**src/rtl/pipeline_ctrl_unit_pkg.sv**
```systemverilog
// Shared types and constants for the pipeline stall/flush controller.
// Latency: n/a (declarations only).
// Backpressure: n/a.
package pipeline_ctrl_unit_pkg;

    // Controller sequencing states
    typedef enum logic [1:0] {
        WARMUP  = 2'd0,
        RUN     = 2'd1,
        RECOVER = 2'd2
    } pcu_state_e;

    // PC source encodings driven on pc_sel
    localparam int PCSEL_SEQ = 0;
    localparam int PCSEL_BR  = 1;
    localparam int PCSEL_EXC = 2;

    // Width of the recovery window counter (FLUSH_CYCLES is limited to 1..15)
    localparam int CNT_W = 4;

    // Per-stage control view
    typedef struct packed {
        logic stall;
        logic flush;
    } stage_ctrl_t;

endpackage

```
**src/rtl/pipeline_ctrl_unit_watchdog.sv**
```systemverilog
// Stall watchdog: counts consecutive stalled cycles without a commit and raises a sticky deadlock flag.
// Latency: deadlock rises on the same edge the counter reaches WDOG_LIMIT.
// Backpressure: none; pure monitor. Ports: clk, rst, stall_any, commit, redirect -> deadlock.
module pcu_watchdog #(
    parameter int WDOG_LIMIT = 1024
) (
    input  logic clk,
    input  logic rst,
    input  logic stall_any,
    input  logic commit,
    input  logic redirect,
    output logic deadlock
);
    localparam int WD_W = $clog2(WDOG_LIMIT + 1);
    localparam logic [WD_W-1:0] LIMIT = WD_W'(WDOG_LIMIT);

    logic [WD_W-1:0] wd;
    logic [WD_W-1:0] wd_nxt;

    // Counter holds (rather than clears) on cycles that neither stall nor commit.
    always_comb begin
        wd_nxt = wd;
        if (commit || redirect) begin
            wd_nxt = '0;
        end else if (stall_any && (wd != LIMIT)) begin
            wd_nxt = wd + 1'b1;
        end
    end

    always_ff @(posedge clk or posedge rst) begin
        if (rst) begin
            wd       <= '0;
            deadlock <= 1'b0;
        end else begin
            wd <= wd_nxt;
            // Only a commit releases the flag; a redirect clears the count but not the flag.
            if (commit) begin
                deadlock <= 1'b0;
            end else if (wd_nxt == LIMIT) begin
                deadlock <= 1'b1;
            end
        end
    end

endmodule

```
**src/rtl/pipeline_ctrl_unit.sv**
```systemverilog
// Central stall/flush controller: maps stall sources to per-stage stall/flush, sequences redirect recovery, selects PC source.
// Latency: stage controls are combinational from inputs and registered FSM state; redirects take effect the same cycle.
// Backpressure: stalls hold stages at/above the stall boundary and bubble the stage below; optional perf counters via PCU_PERF_CNT_EN.
module pipeline_ctrl_unit
    import pipeline_ctrl_unit_pkg::*;
#(
    parameter int NUM_STAGES    = 6,
    parameter int NUM_STALL_SRC = 2,
    // Ascending outer range: the leftmost mask in the literal belongs to source 0.
    parameter logic [0:NUM_STALL_SRC-1][NUM_STAGES-1:0] STALL_MASK = {6'b011111, 6'b000111},
    parameter int FLUSH_CYCLES  = 2,
    parameter int WDOG_LIMIT    = 1024,
    parameter int PC_SEL_W      = 3
) (
    input  logic                     clk,
    input  logic                     rst,
    input  logic [NUM_STALL_SRC-1:0] stall_src,
    input  logic                     inst_ready,
    input  logic                     branch_occur,
    input  logic                     exception,
    input  logic                     commit,
    output logic                     inst_req,
    output logic [PC_SEL_W-1:0]      pc_sel,
    output logic [NUM_STAGES-1:0]    stage_stall,
    output logic [NUM_STAGES-1:0]    stage_flush,
    output logic                     branch_flush,
    output logic                     recovering,
    output logic                     deadlock
`ifdef PCU_PERF_CNT_EN
    ,
    output logic [31:0]              perf_stall_cyc,
    output logic [31:0]              perf_redirects
`endif
);

    localparam logic [CNT_W-1:0] CNT_RELOAD = CNT_W'(FLUSH_CYCLES - 1);

    pcu_state_e                state_q;
    pcu_state_e                state_nxt;
    logic [CNT_W-1:0]          cnt_q;
    logic [CNT_W-1:0]          cnt_nxt;
    logic                      redirect;
    logic                      stall_any;
    logic [NUM_STAGES-1:0]     s;
    stage_ctrl_t [NUM_STAGES-1:0] ctrl;

    assign stall_any = |stall_src;
    assign redirect  = ((state_q == RUN) || (state_q == RECOVER)) && (branch_occur || exception);

    // Stage i is stalled if any active source has bit i set in its mask.
    always_comb begin
        s = '0;
        for (int j = 0; j < NUM_STALL_SRC; j++) begin
            for (int i = 0; i < NUM_STAGES; i++) begin
                s[i] = s[i] | (stall_src[j] & STALL_MASK[j][i]);
            end
        end
    end

    // State register
    always_ff @(posedge clk or posedge rst) begin
        if (rst) begin
            state_q <= WARMUP;
            cnt_q   <= '0;
        end else begin
            state_q <= state_nxt;
            cnt_q   <= cnt_nxt;
        end
    end

    // Next-state logic; a redirect inside RECOVER restarts the flush window.
    always_comb begin
        state_nxt = state_q;
        cnt_nxt   = cnt_q;
        case (state_q)
            WARMUP: begin
                state_nxt = RUN;
            end
            RUN: begin
                if (redirect) begin
                    state_nxt = RECOVER;
                    cnt_nxt   = CNT_RELOAD;
                end
            end
            RECOVER: begin
                if (redirect) begin
                    cnt_nxt = CNT_RELOAD;
                end else if (cnt_q == '0) begin
                    state_nxt = RUN;
                end else begin
                    cnt_nxt = cnt_q - 1'b1;
                end
            end
            default: begin
                state_nxt = WARMUP;
                cnt_nxt   = '0;
            end
        endcase
    end

    // Output logic
    always_comb begin
        inst_req     = 1'b0;
        pc_sel       = PC_SEL_W'(PCSEL_SEQ);
        branch_flush = 1'b0;
        ctrl         = '0;
        case (state_q)
            RUN, RECOVER: begin
                if (redirect) begin
                    branch_flush = 1'b1;
                    pc_sel       = exception ? PC_SEL_W'(PCSEL_EXC) : PC_SEL_W'(PCSEL_BR);
                    for (int i = 0; i < NUM_STAGES; i++) begin
                        ctrl[i].flush = 1'b1;
                    end
                end else begin
                    for (int i = 0; i < NUM_STAGES; i++) begin
                        ctrl[i].stall = s[i];
                    end
                    // Bubble into the first stage below the stall boundary.
                    for (int i = 1; i < NUM_STAGES; i++) begin
                        ctrl[i].flush = s[i-1] & ~s[i];
                    end
                    ctrl[0].stall = s[0] | ~inst_ready;
                    if (state_q == RECOVER) begin
                        ctrl[0].flush = 1'b1;
                    end else begin
                        inst_req = ~stall_any;
                    end
                end
            end
            default: begin
                for (int i = 0; i < NUM_STAGES; i++) begin
                    ctrl[i].flush = 1'b1;
                end
            end
        endcase
        // Flush dominates stall on the same stage.
        for (int i = 0; i < NUM_STAGES; i++) begin
            ctrl[i].stall = ctrl[i].stall & ~ctrl[i].flush;
        end
    end

    always_comb begin
        for (int i = 0; i < NUM_STAGES; i++) begin
            stage_stall[i] = ctrl[i].stall;
            stage_flush[i] = ctrl[i].flush;
        end
    end

    assign recovering = (state_q == RECOVER);

    pcu_watchdog #(
        .WDOG_LIMIT (WDOG_LIMIT)
    ) u_watchdog (
        .clk       (clk),
        .rst       (rst),
        .stall_any (stall_any),
        .commit    (commit),
        .redirect  (redirect),
        .deadlock  (deadlock)
    );

`ifdef PCU_PERF_CNT_EN
    always_ff @(posedge clk or posedge rst) begin
        if (rst) begin
            perf_stall_cyc <= '0;
            perf_redirects <= '0;
        end else begin
            if (|stage_stall) begin
                perf_stall_cyc <= perf_stall_cyc + 32'd1;
            end
            if (redirect) begin
                perf_redirects <= perf_redirects + 32'd1;
            end
        end
    end
`endif

endmodule
```
**config.mk**
```make
export PLATFORM = ihp-sg13g2
export DESIGN_NAME = pipeline_ctrl_unit
export DESIGN_NICKNAME = d
export VERILOG_FILES = /design/src/rtl/pipeline_ctrl_unit_pkg.sv /design/src/rtl/pipeline_ctrl_unit_watchdog.sv /design/src/rtl/pipeline_ctrl_unit.sv
export SDC_FILE = /design/constraint.sdc
export NUM_CORES = 1
export LEC_CHECK = 0
export ABC_AREA = 1
export BUFFER_PORTS_ARGS = -buffer_cell sg13g2_buf_2
export CAP_MARGIN = 40
export CORE_MARGIN = 25
export CORE_UTILIZATION = 45
export DETAILED_ROUTE_END_ITERATION = 6
export GPL_TIMING_DRIVEN = 0
export PLACE_DENSITY = 0.75
export SLEW_MARGIN = 10
export SYNTH_ARGS = -nofsm -noshare
export SYNTH_HDL_FRONTEND = slang
export SYNTH_HIERARCHICAL = 1
export SYNTH_SLANG_ARGS = --single-unit
```
**constraint.sdc**
```tcl
create_clock -name clk -period 1.7 [get_ports clk]
set_input_delay 0.34 -clock clk [delete_from_list [all_inputs] [get_ports clk]]
set_output_delay 0.34 -clock clk [all_outputs]
set_load 0.01 [all_outputs]
```
* Yosys cells after proc, flatten, opt, wreduce, memory -nomap -nowiden *
Index checks and enable logic that the tools add are counted.
Widths: inputs -> output; s select.

word-level totals
  flip-flop bits (word level) = 18
  output and inout bits = 19

operators by class
  $add $sub $neg = 2
  equal/unequal tests = 8
  mux-type cells = 34
  bitwise logic cells = 14
  reductions and logical operators = 12

operators by type and width
  operator               number
  $mux 11                2
  $mux 1                 21
  $mux 2                 6
  $mux 4                 3
  $pmux 4 s3             1
  $add 11x1->11 const B  1
  $eq 11x11->1 const B   1
  $ne 11x11->1 const B   1
  $not 1->1              7
  $pmux 2 s3             1
  $reduce_and 3->1       2
  $and 1x1->1            5
  $logic_not 4->1        1
  $ne 2x1->1 const B     2
  $reduce_or 2->1        2
  $sub 4x1->4 const B    1
  $logic_or 1x1->1       3
  $ne 3x2->1 const B     1
  $eq 2x1->1 const B     1
  $eq 2x2->1 const B     1
  $logic_and 1x1->1      2
  $logic_not 2->1        1
  $ne 2x2->1 const B     1
  $or 1x1->1             2
  $reduce_bool 2->1      1

* Depth between registers and ports, before layout *
Gate-level depths: netlist (run 1).

  depth in word-level cells = 8
  depth in mapped cells = 15

* Cells and area by module *
The synthesis (run 1) kept the hierarchy.

by module, submodules not included
  module              times used  cells each  area each (um^2)
  pcu_watchdog        1           88          1212.0
  pipeline_ctrl_unit  1           66          794.7

* Least setup slack after synthesis (run 1) *
No wires, ideal clock.

  kind = in2reg
  start point = in stall_src[0]
  end point = reg u_watchdog.deadlock
  data arrival time = 1266 ps
  required time = 1583 ps
  path slack = 317 ps
  stages on the path = 12
  path buffers = 0
  cells stage by stage = nor2_1 -> inv_1 -> nand2_2 -> nor3_2 -> nand3_1 -> nor3_2 -> nand3_1 -> nand3_1 -> nand2_2 -> nor2b_2 -> nand3_1 -> nand2_1

on the way
  cells in the longest elaborated chain, start to end = 6

RTL lines
  what                                line                               text
  start, declared                     pipeline_ctrl_unit.sv:17           input logic [NUM_STALL_SRC-1:0] stall_src,
  $reduce_or 2->1                     pipeline_ctrl_unit.sv:47           assign stall_any = |stall_src;
  net stall_any                       pipeline_ctrl_unit.sv:43           logic stall_any;
  $logic_and 1x1->1                   pipeline_ctrl_unit_watchdog.sv:25  end else if (stall_any && (wd != LIMIT)) begin
  $mux 11                             pipeline_ctrl_unit_watchdog.sv:25
  $mux 11                             pipeline_ctrl_unit_watchdog.sv:23  if (commit || redirect) begin
  $eq 11x11->1                        pipeline_ctrl_unit_watchdog.sv:39  end else if (wd_nxt == LIMIT) begin
  $reduce_bool 2->1 (no source line)  n/a
  end signal, assigned                pipeline_ctrl_unit_watchdog.sv:33  deadlock <= 1'b0;
  end signal, assigned                pipeline_ctrl_unit_watchdog.sv:38  deadlock <= 1'b0;
  end signal, assigned                pipeline_ctrl_unit_watchdog.sv:40  deadlock <= 1'b1;
  end, declared                       pipeline_ctrl_unit_watchdog.sv:12  output logic deadlock

The timed path passes the listed nets, and every way through them passes these cells.
A chain may end at the register's enable or synchronous reset.

* Worst setup path in the final report (run 1) *
  start point = reg state_q[0]
  end point = out stage_stall[2]

on the way
  cells in the longest elaborated chain, start to end = 7

RTL lines
  what                                             line                                                 text
  start, declared                                  pipeline_ctrl_unit.sv:38                             pcu_state_e state_q;
  start signal, assigned                           pipeline_ctrl_unit.sv:66                             state_q <= state_nxt;
  $eq 2x1->1 / $eq 2x2->1 (equally long branches)  pipeline_ctrl_unit.sv:48, pipeline_ctrl_unit.sv:107
  $logic_or 1x1->1                                 pipeline_ctrl_unit.sv:48                             assign redirect = ((state_q == RUN) || (state_q == RECOVER)) && (branch_occur || exception);
  $logic_and 1x1->1                                pipeline_ctrl_unit.sv:48
  $mux 1                                           pipeline_ctrl_unit.sv:109                            if (redirect) begin
  $mux 1                                           n/a
  $not 1->1                                        n/a
  $and 1x1->1 *                                    pipeline_ctrl_unit.sv:139                            ctrl[i].stall = ctrl[i].stall & ~ctrl[i].flush;
  end, declared                                    pipeline_ctrl_unit.sv:24                             output logic [NUM_STAGES-1:0] stage_stall,

Every way passes the cells marked *; elsewhere a longest branch is shown, timed or not.

==> results of run 1 <==
sequential cells by signal, summed over array words and instances, names as in the netlist:
| register | count |
|---|---|
| cnt_q | 4 |
| u_watchdog/deadlock | 1 |
| state_q | 2 |
| u_watchdog/wd | 11 |
per-stage QoR:
| stage | area, um^2 | utilization [%] | std cells | total power [mW] |
|---|---|---|---|---|
| 2_1_floorplan | 2010 | - | 155 | 0.971 |
| 3_3_place_gp | 2230 | 52.4 | 179 | 1.10 |
| 3_5_place_dp | 2260 | 53.1 | 183 | 1.11 |
| 4_1_cts | 2320 | 54.4 | 190 | 1.27 |
| 5_1_grt | 2320 | 54.5 | 190 | 1.36 |
| 6_report | 2320 | 54.5 | 190 | 1.27 |
power breakdown:
part / internal (mW) / switching (mW)
Sequential: 0.658 / 0.0384
Clock: 0.0620 / 0.0993
Combinational: 0.166 / 0.242
area by class of cell:
| type | count | area, um^2 | share of cell area [%] |
|---|---|---|---|
| Tie cell | 2 | 14.5 | 0.625 |
| Clock buffer | 5 | 45.4 | 1.95 |
| Timing Repair Buffer | 28 | 247 | 10.6 |
| Sequential cell | 18 | 882 | 38.0 |
| Inverter | 27 | 156 | 6.72 |
| Clock inverter | 2 | 10.9 | 0.469 |
| Multi-Input combinational cell | 102 | 922 | 39.7 |
| Buffer | 6 | 43.5 | 1.88 |
layout by cell type, fill, tap and decap left out, types with 2 or more instances in the layout:
master / Yosys / layout
nand2b_1: 4 / 4
nor3_2: 4 / 4
nor3_1: 3 / 3
buf_2: 0 / 29
a21o_1: 2 / 2
nor2_1: 16 / 15
dfrbpq_1: 18 / 18
nand2_1: 31 / 31
o21ai_1: 2 / 2
inv_2: 2 / 2
nand3_1: 15 / 15
nor2_2: 4 / 5
tielo: 1 / 2
nor2b_2: 2 / 2
a21oi_1: 5 / 5
nand2_2: 6 / 6
nor2b_1: 2 / 2
inv_1: 24 / 26
buf_1: 6 / 10
nand4_1: 2 / 2
logic make-up after synthesis:
kind of cell / share of synthesized area [%]
AND/OR/NAND/NOR: 39.9
other: 0.362
buffers and inverters: 9.95
flip-flops: 43.9
XOR/XNOR: 1.45
AO/OA/AOI/OAI: 4.43
worst register-to-register path, stage by stage, from the launching register on:
cell      delay [ns]
dfrbpq_1        0.22
inv_4           0.04
nor2_1          0.10
nor2_1          0.11
nor2_2          0.10
nor2_2          0.05
buf_1           0.14
inv_1           0.09
nor3_1          0.07
nor2_1          0.06
nand2_1         0.06
nor2_1          0.09
nand2_2         0.07
nor2b_2         0.05
nand3_1         0.07
nand2_1         0.04
layer usage:
| metal | wire, um | up-vias |
|---|---|---|
| Metal1 | - | 557 |
| Metal2 | 2120 | 430 |
| Metal3 | 1590 | 19 |
| Metal4 | 70 | 0 |
| Metal5 | 0 | - |
final timing paths:
check,from,end,depth (start not counted)
setup / recovery,state_q[0]$_DFFE_PP0P_,stage_stall[2],9
min in group asynchronous,rst,u_watchdog/wd[10]$_DFF_PP0_,3
setup reg to reg,state_q[0]$_DFFE_PP0P_,u_watchdog/deadlock$_DFFE_PP0P_,15
hold / removal,u_watchdog/deadlock$_DFFE_PP0P_,u_watchdog/deadlock$_DFFE_PP0P_,2
hold reg to reg,u_watchdog/deadlock$_DFFE_PP0P_,u_watchdog/deadlock$_DFFE_PP0P_,2
max in group asynchronous,rst,u_watchdog/wd[1]$_DFF_PP0_,3
==> key figures, run 1 <==
Setup path
  • Critical path, cell by cell: inv_4 -> nor2_1 -> nand2_2 -> buf_1 -> nand2_2 -> inv_2 -> nor2_1 -> buf_1 -> buf_2
  • CP delay by family, top: buffers and inverters
  • Worst EP required: 1.36 ns
  • Setup slack, reg-to-reg: between 0.2 and 0.25 ns
  • CP bufs+invs: 5
  • Critical Path End Type: output port
  • Worst path max stage delay: 0.22 ns
  • Critical path fanouts, max: 8
  • Critical Path AT: 1.18 ns
  • CP max stage cell: dfrbpq_1
  • CP Class: reg -> out
  • CP startpoint kind: flop

Global route
  • First-pass GRT wire length: 6.43 mm
  • Total grt overflow: 0
  • Initial antenna violation count: 0
  • Metal4 usage in global routing: 0%
  • Vias in the first global route: 1061
  • Metal2 GRT Util: 11.8%
  • GRT Util Overall: 4.29%
  • Busiest grt layer: Metal2
  • Metal3 Resource Use GR: 6.03%
  • Largest net degree at the start of global routing: 9

Logic synthesis
  • Count of warnings emitted by yosys: 4
  • Ranking of synthesized cells by area: dfrbpq_1 44%, nand2_1 11%, nand3_1 6.8%
  • Top_reg_cell synth: dfrbpq_1
  • Area share of the largest cell type after synthesis: 43.9%
  • Synth Cell Area: roughly 0.002 mm^2
  • Mean Syn Cell Area: 13.0 um^2
  • Count leader, synth: nand2_1
  • Seq cells post-synth: 18
  • Sequential share of the synthesized area: 43.9%
  • Cells after Synth: 154
  • Area leader, netlist: dfrbpq_1
  • Commonest cells post-synth: 31 x nand2_1, 24 x inv_1, 18 x dfrbpq_1
  • Synth cell types: 24

Power and ir drop
  • P per Cell Area: between 500 and 600 mW/mm^2
  • P_leak: 129 nW
  • VDD IR max: 5410 uV

Timing
  • Achievable clock frequency: 658 MHz
  • Hold WS: approximately 0.30 ns
  • Max_slew headroom: 90.8%
  • RSZ-0062 raised after global routing: false
  • Setup ws final: 0.180 ns
  • Setup TNS: 0 ns
  • Max Transition Viols Final: 0
  • Final hold violation count: 0
  • Final setup vio count: 0
  • Clock Skew: around 0.0013 ns
  • Max-fanout violation count: 0
  • Final Cycle Share: 89.4%
  • Post-route minimum period: 1.52 ns
  • Least-Margin Pin Slew: about 0.23 ns

Floorplan
  • Die area: between 0.01 and 0.015 mm^2
  • Initial Util: 47.1%
  • Core area: 0.00426 mm^2
  • Die width: 117 um
  • Num rows: 17
  • Die height: 117 um
  • Tap cells: 0
  • Num ports: 27

Final layout
  • Synth-to-Final Area Change: 15.6%
  • FILL cells: between 200 and 300
  • Ant diodes: 0
  • Nets: 198
  • Share of cells above drive strength 1: 25.8%

Hold path
  • Worst min path class: reg -> reg

Drt
  • DR WL/cell: approximately 20 um
  • Routed Antenna Nets: 0
  • DRC: 0
  • DR vias: 1006
  • Routed WL: 3.78 mm
  • Via density: 5.29
  • Drt pass-1 iters: 4
  • Drt initial violations: 97

Job
  • Max-cap violations: 0

Clocking
  • Clock Latency Late Sink: approximately 0.20 ns
  • Sink Count: 18
  • Clock root buffer master: buf_2
  • Post-CTS resize count: 0
  • Post-CTS setup repair buffer count: 0
  • Clock transition at the registers of the reported paths: 0.06 ns
  • CTS Buffer Depth: 2
  • Num CTS Buffers: 5
  • Hold-fix buffers, CTS: 0
  • CTS tree: built
  • Htree depth: 2

Run status
  • Status: finished clean

Place
  • GPL Wtd Cong: 0.586
  • Buffers on Ports: 24
  • Dpl ws: 0.0000835 ns
  • Dpl hpwl: 3.12 mm
Note: power is estimated with default switching activity, not from simulation.
==> run 2, diff against run 1 <==
--- a/config.mk
+++ b/config.mk
@@ -8,11 +8,13 @@
 export ABC_AREA = 1
 export BUFFER_PORTS_ARGS = -buffer_cell sg13g2_buf_2
 export CAP_MARGIN = 40
+export CELL_PAD_IN_SITES_DETAIL_PLACEMENT = 2
+export CELL_PAD_IN_SITES_GLOBAL_PLACEMENT = 2
 export CORE_MARGIN = 25
-export CORE_UTILIZATION = 45
+export CORE_UTILIZATION = 33
 export DETAILED_ROUTE_END_ITERATION = 6
 export GPL_TIMING_DRIVEN = 0
-export PLACE_DENSITY = 0.75
+export PLACE_DENSITY = 0.78
 export SLEW_MARGIN = 10
 export SYNTH_ARGS = -nofsm -noshare
 export SYNTH_HDL_FRONTEND = slang
==> run 2 against run 1 <==
Effect of this change:
- sequential power rose by 0.7%
- die area rose by 20%
- setup slack improved by 0.0085 ns
- total power rose by 6.4%
- register-to-register slack got worse by 0.02 ns
- combinational power rose by 6.6%
- critical path depth did not move
- cell area rose by 2.3%
- sequential share of layout area fell by 0.84 points
- worst hold slack improved by 0.0070 ns
- clock-buffer cell count did not move
- critical endpoint unchanged
==> key figures, run 2 (synthesized netlist as in run 1, its figures left out) <==
Global route
  • GRT Util Overall: 4.08%
  • Vias in the first global route: roughly 1100
  • Initial antenna violation count: 0
  • First-pass GRT wire length: 7.26 mm
  • Largest net degree at the start of global routing: 9
  • Total grt overflow: 0

Timing
  • Achievable clock frequency: approximately 660 MHz
  • Setup ws final: 0.188 ns
  • Final Cycle Share: 88.9%
  • Hold WS: 0.307 ns
  • Least-Margin Pin Slew: ~0.25 ns
  • Max_slew headroom: 89.9%
  • Final hold violation count: 0
  • Post-route minimum period: 1.51 ns
  • Clock Skew: 0.00164 ns
  • Final setup vio count: 0
  • Max-fanout violation count: 0
  • Max Transition Viols Final: 0

Place
  • Placed Area: 0.00226 mm^2
  • Buffers on Ports: 24
  • GPL Wtd Cong: 0.570
  • Dpl ws: -0.0340 ns
  • Dpl hpwl: 3.90 mm

Floorplan
  • Core area: 0.00584 mm^2
  • Die height: around 130 um
  • Tap cells: 0
  • Num ports: 27
  • Die area: 0.0164 mm^2
  • Initial Util: 34.3%
  • Num rows: 20
  • Die width: about 130 um

Setup path
  • CP startpoint kind: primary input
  • Critical Path End Type: output port
  • Worst EP required: between 1 and 1.5 ns
  • CP Class: in -> out
  • Worst path max stage delay: between 0.15 and 0.2 ns
  • CP max stage cell: buf_1
  • Critical path fanouts, max: 8
  • Critical path, cell by cell: buf_2 -> nor2_2 -> nand2_2 -> buf_1 -> nand2_2 -> inv_2 -> nor2_1 -> buf_1 -> buf_2
  • Critical Path AT: approximately 1.2 ns

Hold path
  • Worst min path class: reg -> reg

Final layout
  • Ant diodes: 0
  • Post-route cell area: 0.00237 mm^2
  • Most frequent cells in the layout: 31 x nand2_1, 25 x inv_1, 25 x buf_2
  • Largest reg by FF count: u_watchdog/wd
  • Max reg flops: 11
  • Nets: slightly below 200
  • Share of cells above drive strength 1: around 28%
  • Synth-to-Final Area Change: 18.3%
  • Most common cell after layout, fill and taps aside: nand2_1
  • Biggest registers after layout: u_watchdog/wd (11), cnt_q (4), state_q (2)

Clocking
  • Clock root buffer master: buf_4
  • Clock Latency Late Sink: ~0.18 ns
  • CTS Buffer Depth: 2
  • Num CTS Buffers: 5
  • Sink Count: 18
  • Hold-fix buffers, CTS: 0
  • Htree depth: 2
  • CTS tree: built
  • Clock transition at the registers of the reported paths: 0.04 ns

Drt
  • Drt initial violations: 41
  • DRC: 0
  • Drt pass-1 iters: 4
  • Routed WL: 4.68 mm
  • DR vias: 1027
  • Via density: 5.38
  • DR WL/cell: 24.5 um
  • Routed Antenna Nets: 0

Power and ir drop
  • Power, Total: 1.35 mW
  • P_leak: between 200 and 250 nW
  • VDD IR max: ~5300 uV
  • P per Cell Area: 567 mW/mm^2

Job
  • Max-cap violations: 0

Run status
  • Status: finished clean
==> run 2: cell count changes in the layout (fill, tap and decap cells not counted) <==
cell    delta
buf_1      -1
nor2_2     +2
inv_2      +1
inv_1      -1
nor2_1     -2
buf_4      +6
buf_2      -4
==> run 2: through the flow <==
step | util (%) | setup TNS, ns | instances
after floorplan | - | 0 | 155
after global placement | 38.2 | 0 | 179
after detailed placement | 38.7 | -0.0340 | 183
after CTS | 40.1 | 0 | 190
after global routing | 40.6 | -0.00458 | 191
final | 40.6 | 0 | 191
==> run 2: power by group <==
group,switching (mW),internal (mW),total [mW]
Clock,0.0995,0.112,0.211
Sequential,0.0395,0.661,0.701
Combinational,0.263,0.172,0.435
==> run 2: repair_timing <==
item	in CTS	in global routing
setup buffers	0	1
gates resized for setup	0	5
setup endpoints to repair	0	1
endpoints found under the hold margin	0	0
==> run 2: cell type report <==
class | instances | area, um^2
fillers | 434 | 3470
multi-input cells | 102 | 929
flip-flops and latches | 18 | 882
repair buffers | 29 | 263
inverters | 27 | 158
clock buffers | 5 | 72.6
plain buffers | 6 | 43.5
tie cells | 2 | 14.5
clock inverters | 2 | 10.9
==> run 2: path summary, 6_finish.rpt <==
path,startpoint,endpoint,slack (ns),depth (start not counted)
max,exception,stage_stall[2],0.19,9
min,cnt_q[3]$_DFFE_PP0P_,cnt_q[3]$_DFFE_PP0P_,0.31,2
max reg2reg,state_q[0]$_DFFE_PP0P_,u_watchdog/deadlock$_DFFE_PP0P_,0.22,15
min reg2reg,cnt_q[3]$_DFFE_PP0P_,cnt_q[3]$_DFFE_PP0P_,0.31,2
max in group asynchronous,rst,u_watchdog/wd[1]$_DFF_PP0_,1.02,3
min in group asynchronous,rst,cnt_q[1]$_DFFE_PP0P_,0.51,2
==> run 2: critical path: cells and delay by family <==
family	cells	cell delay, ns
buf+inv	5	0.45
simple gates	4	0.37
==> run 2: metal layers <==
layer	routed length, um	GRT usage [%]	part of all wire (%)	vias up
Metal4	18	0	0.38	0
Metal5	0	0	0	-
Metal3	1860	5.89	40	5
Metal2	2800	11.1	60	464
Metal1	-	-	-	558
==> run 3, diff against run 2 <==
--- a/config.mk
+++ b/config.mk
@@ -15,6 +15,7 @@
 export DETAILED_ROUTE_END_ITERATION = 6
 export GPL_TIMING_DRIVEN = 0
 export PLACE_DENSITY = 0.78
+export SETUP_SLACK_MARGIN = 0.5
 export SLEW_MARGIN = 10
 export SYNTH_ARGS = -nofsm -noshare
 export SYNTH_HDL_FRONTEND = slang
==> run 3 against run 2 <==
Effect of this change:
- clock-buffer cell count did not move
- critical path depth increased by 1
- global-route usage increased by 2.4 points
- sequential power grew 2%
- sequential share of layout area shrank 9.3 points
- setup slack better by 0.047 ns
- cell area grew 34%
- clock skew rose by 0.0026 ns
- total power is 37% higher
- non-clock buffer count is 52 higher
- clock power grew 6%
==> key figures, run 3 (synthesized netlist as in run 1, its figures left out) <==
Job
  • Max-cap violations: 0

Global route
  • First-pass GRT wire length: 11.3 mm
  • Vias in the first global route: approximately 1400
  • Total grt overflow: 0
  • GRT Util Overall: 6.53%
  • Initial antenna violation count: 0
  • Largest net degree at the start of global routing: 9

Timing
  • Setup ws final: ~0.24 ns
  • Least-Margin Pin Slew: ~0.24 ns
  • Clock Skew: 0.00429 ns
  • Final Cycle Share: 86.2%
  • Max-fanout violation count: 0
  • Max_slew headroom: 90.4%
  • Final hold violation count: 0
  • RSZ-0062 raised after global routing: true
  • Post-route minimum period: around 1.5 ns
  • Hold WS: 0.362 ns
  • Achievable clock frequency: 683 MHz
  • Max Transition Viols Final: 0
  • Setup TNS: 0 ns
  • Final setup vio count: 0

Final layout
  • Most frequent cells in the layout: 41 x buf_1, 28 x buf_2, 27 x nand2_1
  • FILL cells: 378
  • Ant diodes: 0
  • Largest reg by FF count: u_watchdog/wd
  • Synth-to-Final Area Change: 58.4%
  • Most common cell after layout, fill and taps aside: buf_1
  • Post-route cell area: 0.00318 mm^2
  • Share of cells above drive strength 1: 38.7%
  • Nets: 251
  • Max reg flops: 11
  • Biggest registers after layout: u_watchdog/wd (11), cnt_q (4), state_q (2)

Drt
  • Drt initial violations: 98
  • DRC: 0
  • Drt pass-1 iters: 4
  • Routed Antenna Nets: 0
  • Via density: 5.99
  • DR WL/cell: roughly 35 um
  • Routed WL: 8.48 mm
  • DR vias: 1456

Setup path
  • R2r endpoint: u_watchdog/deadlock$_DFFE_PP0P_
  • Worst path max stage delay: 0.21 ns
  • Critical Path End Type: output port
  • Critical path, cell by cell: inv_4 -> nand2_2 -> inv_4 -> nor2_2 -> nor2_2 -> buf_1 -> buf_2 -> buf_1 -> buf_2 -> buf_8
  • Critical path fanouts, max: 4
  • CP Class: reg -> out
  • CP startpoint kind: flop
  • Setup slack, reg-to-reg: 0.30 ns
  • CP max stage cell: dfrbpq_2
  • Critical Path AT: 1.12 ns
  • FF-to-FF path depth: 16
  • Worst EP required: 1.36 ns
  • Worst r2r src: state_q[0]$_DFFE_PP0P_

Power and ir drop
  • Sw Ratio: 34.1%
  • Int Pwr: 1.21 mW
  • Reg power frac: 38.9%
  • Logic pwr share: approximately half
  • P per Cell Area: 579 mW/mm^2
  • Power, Total: 1.84 mW
  • P_leak: 187 nW
  • VDD IR max: 4000 uV
  • Net switching power: 0.628 mW
  • Clock share of power: 12.1%

Floorplan
  • Die area: 0.0164 mm^2
  • Tap cells: 0
  • Initial Util: 34.3%
  • Core area: 0.00584 mm^2
  • Die width: 128 um
  • Die height: 128 um
  • Num rows: 20
  • Num ports: 27

Hold path
  • Worst min-delay path startpoint: cnt_q[2]$_DFFE_PP0P_
  • Hold Crit Depth: 2
  • Hold Crit Endpoint: cnt_q[2]$_DFFE_PP0P_
  • Worst min path class: reg -> reg

Place
  • Placed Area: 0.00228 mm^2
  • GPL Wtd Cong: 0.462
  • Dpl hpwl: 3.90 mm
  • Buffers on Ports: 24
  • Dpl ws: about 0.025 ns

Clocking
  • Num CTS Buffers: 5
  • Hold-fix buffers, CTS: 0
  • Clock Latency Late Sink: 0.19 ns
  • Clock root buffer master: buf_4
  • Clock transition at the registers of the reported paths: 0.04 ns
  • Sink Count: 18
  • CTS tree: built
  • Htree depth: 2
  • CTS Buffer Depth: 2

Run status
  • Status: finished clean
[run 3: power by group through the flow]
stage | Clock, mW | Sequential [mW] | Combinational, mW
after global placement | 0 | 0.706 | 0.409
after CTS | 0.221 | 0.706 | 0.645
after detailed placement | 0 | 0.707 | 0.430
after global routing | 0.249 | 0.724 | 0.960
final | 0.223 | 0.717 | 0.901
after floorplan | 0 | 0.697 | 0.278
[run 3: worst max path at each step]
stage	startpoint	to	slack, ns	cells past startpoint
6_report	state_q[0]$_DFFE_PP0P_	branch_flush	0.24	10
5_1_grt	state_q[0]$_DFFE_PP0P_	branch_flush	0.18	10
4_1_cts	stall_src[1]	u_watchdog/deadlock$_DFFE_PP0P_	0.34	14
3_5_place_dp	stall_src[0]	u_watchdog/deadlock$_DFFE_PP0P_	0.02	13
3_3_place_gp	stall_src[0]	u_watchdog/deadlock$_DFFE_PP0P_	0.08	13
2_1_floorplan	stall_src[0]	u_watchdog/deadlock$_DFFE_PP0P_	0.36	12
[run 3: cell type report]
type,count,area [um^2],share of cell area (%)
Sequential cell,18,885,27.9
Inverter,27,169,5.31
Buffer,6,45.4,1.43
Clock inverter,2,10.9,0.342
Clock buffer,5,72.6,2.28
Timing Repair Buffer,81,987,31.1
Tie cell,2,14.5,0.457
Multi-Input combinational cell,102,994,31.3
[run 3: critical path, delay by kind of cell, from the launching register on]
kind                   cells  cell delay [ns]
buffers and inverters      7             0.53
DFF                        1             0.21
and+or+nand+nor            3             0.20
[run 3: per-stage QoR]
step           std cells  util (%)
2_1_floorplan        155         -
3_3_place_gp         179      38.4
3_5_place_dp         183      38.9
4_1_cts              234      50.2
5_1_grt              243      54.4
6_report             243      54.4
[run 3: per-layer routing]
layer	vias up	global-route usage (%)	share of wire (%)	routed length [um]
Metal2	746	20.3	64	5450
Metal3	47	7.33	31	2630
Metal5	-	0	0	0
Metal1	663	-	-	-
Metal4	0	0.145	4.8	409
[run 3: repair_timing]
action / in CTS / in global routing
pin swaps: 19 / 19
endpoints found under the setup margin: 26 / 24
setup buffers: 44 / 9
gates resized for setup: 36 / 27
cloned: 0 / 0
endpoints found under the hold margin: 0 / 0
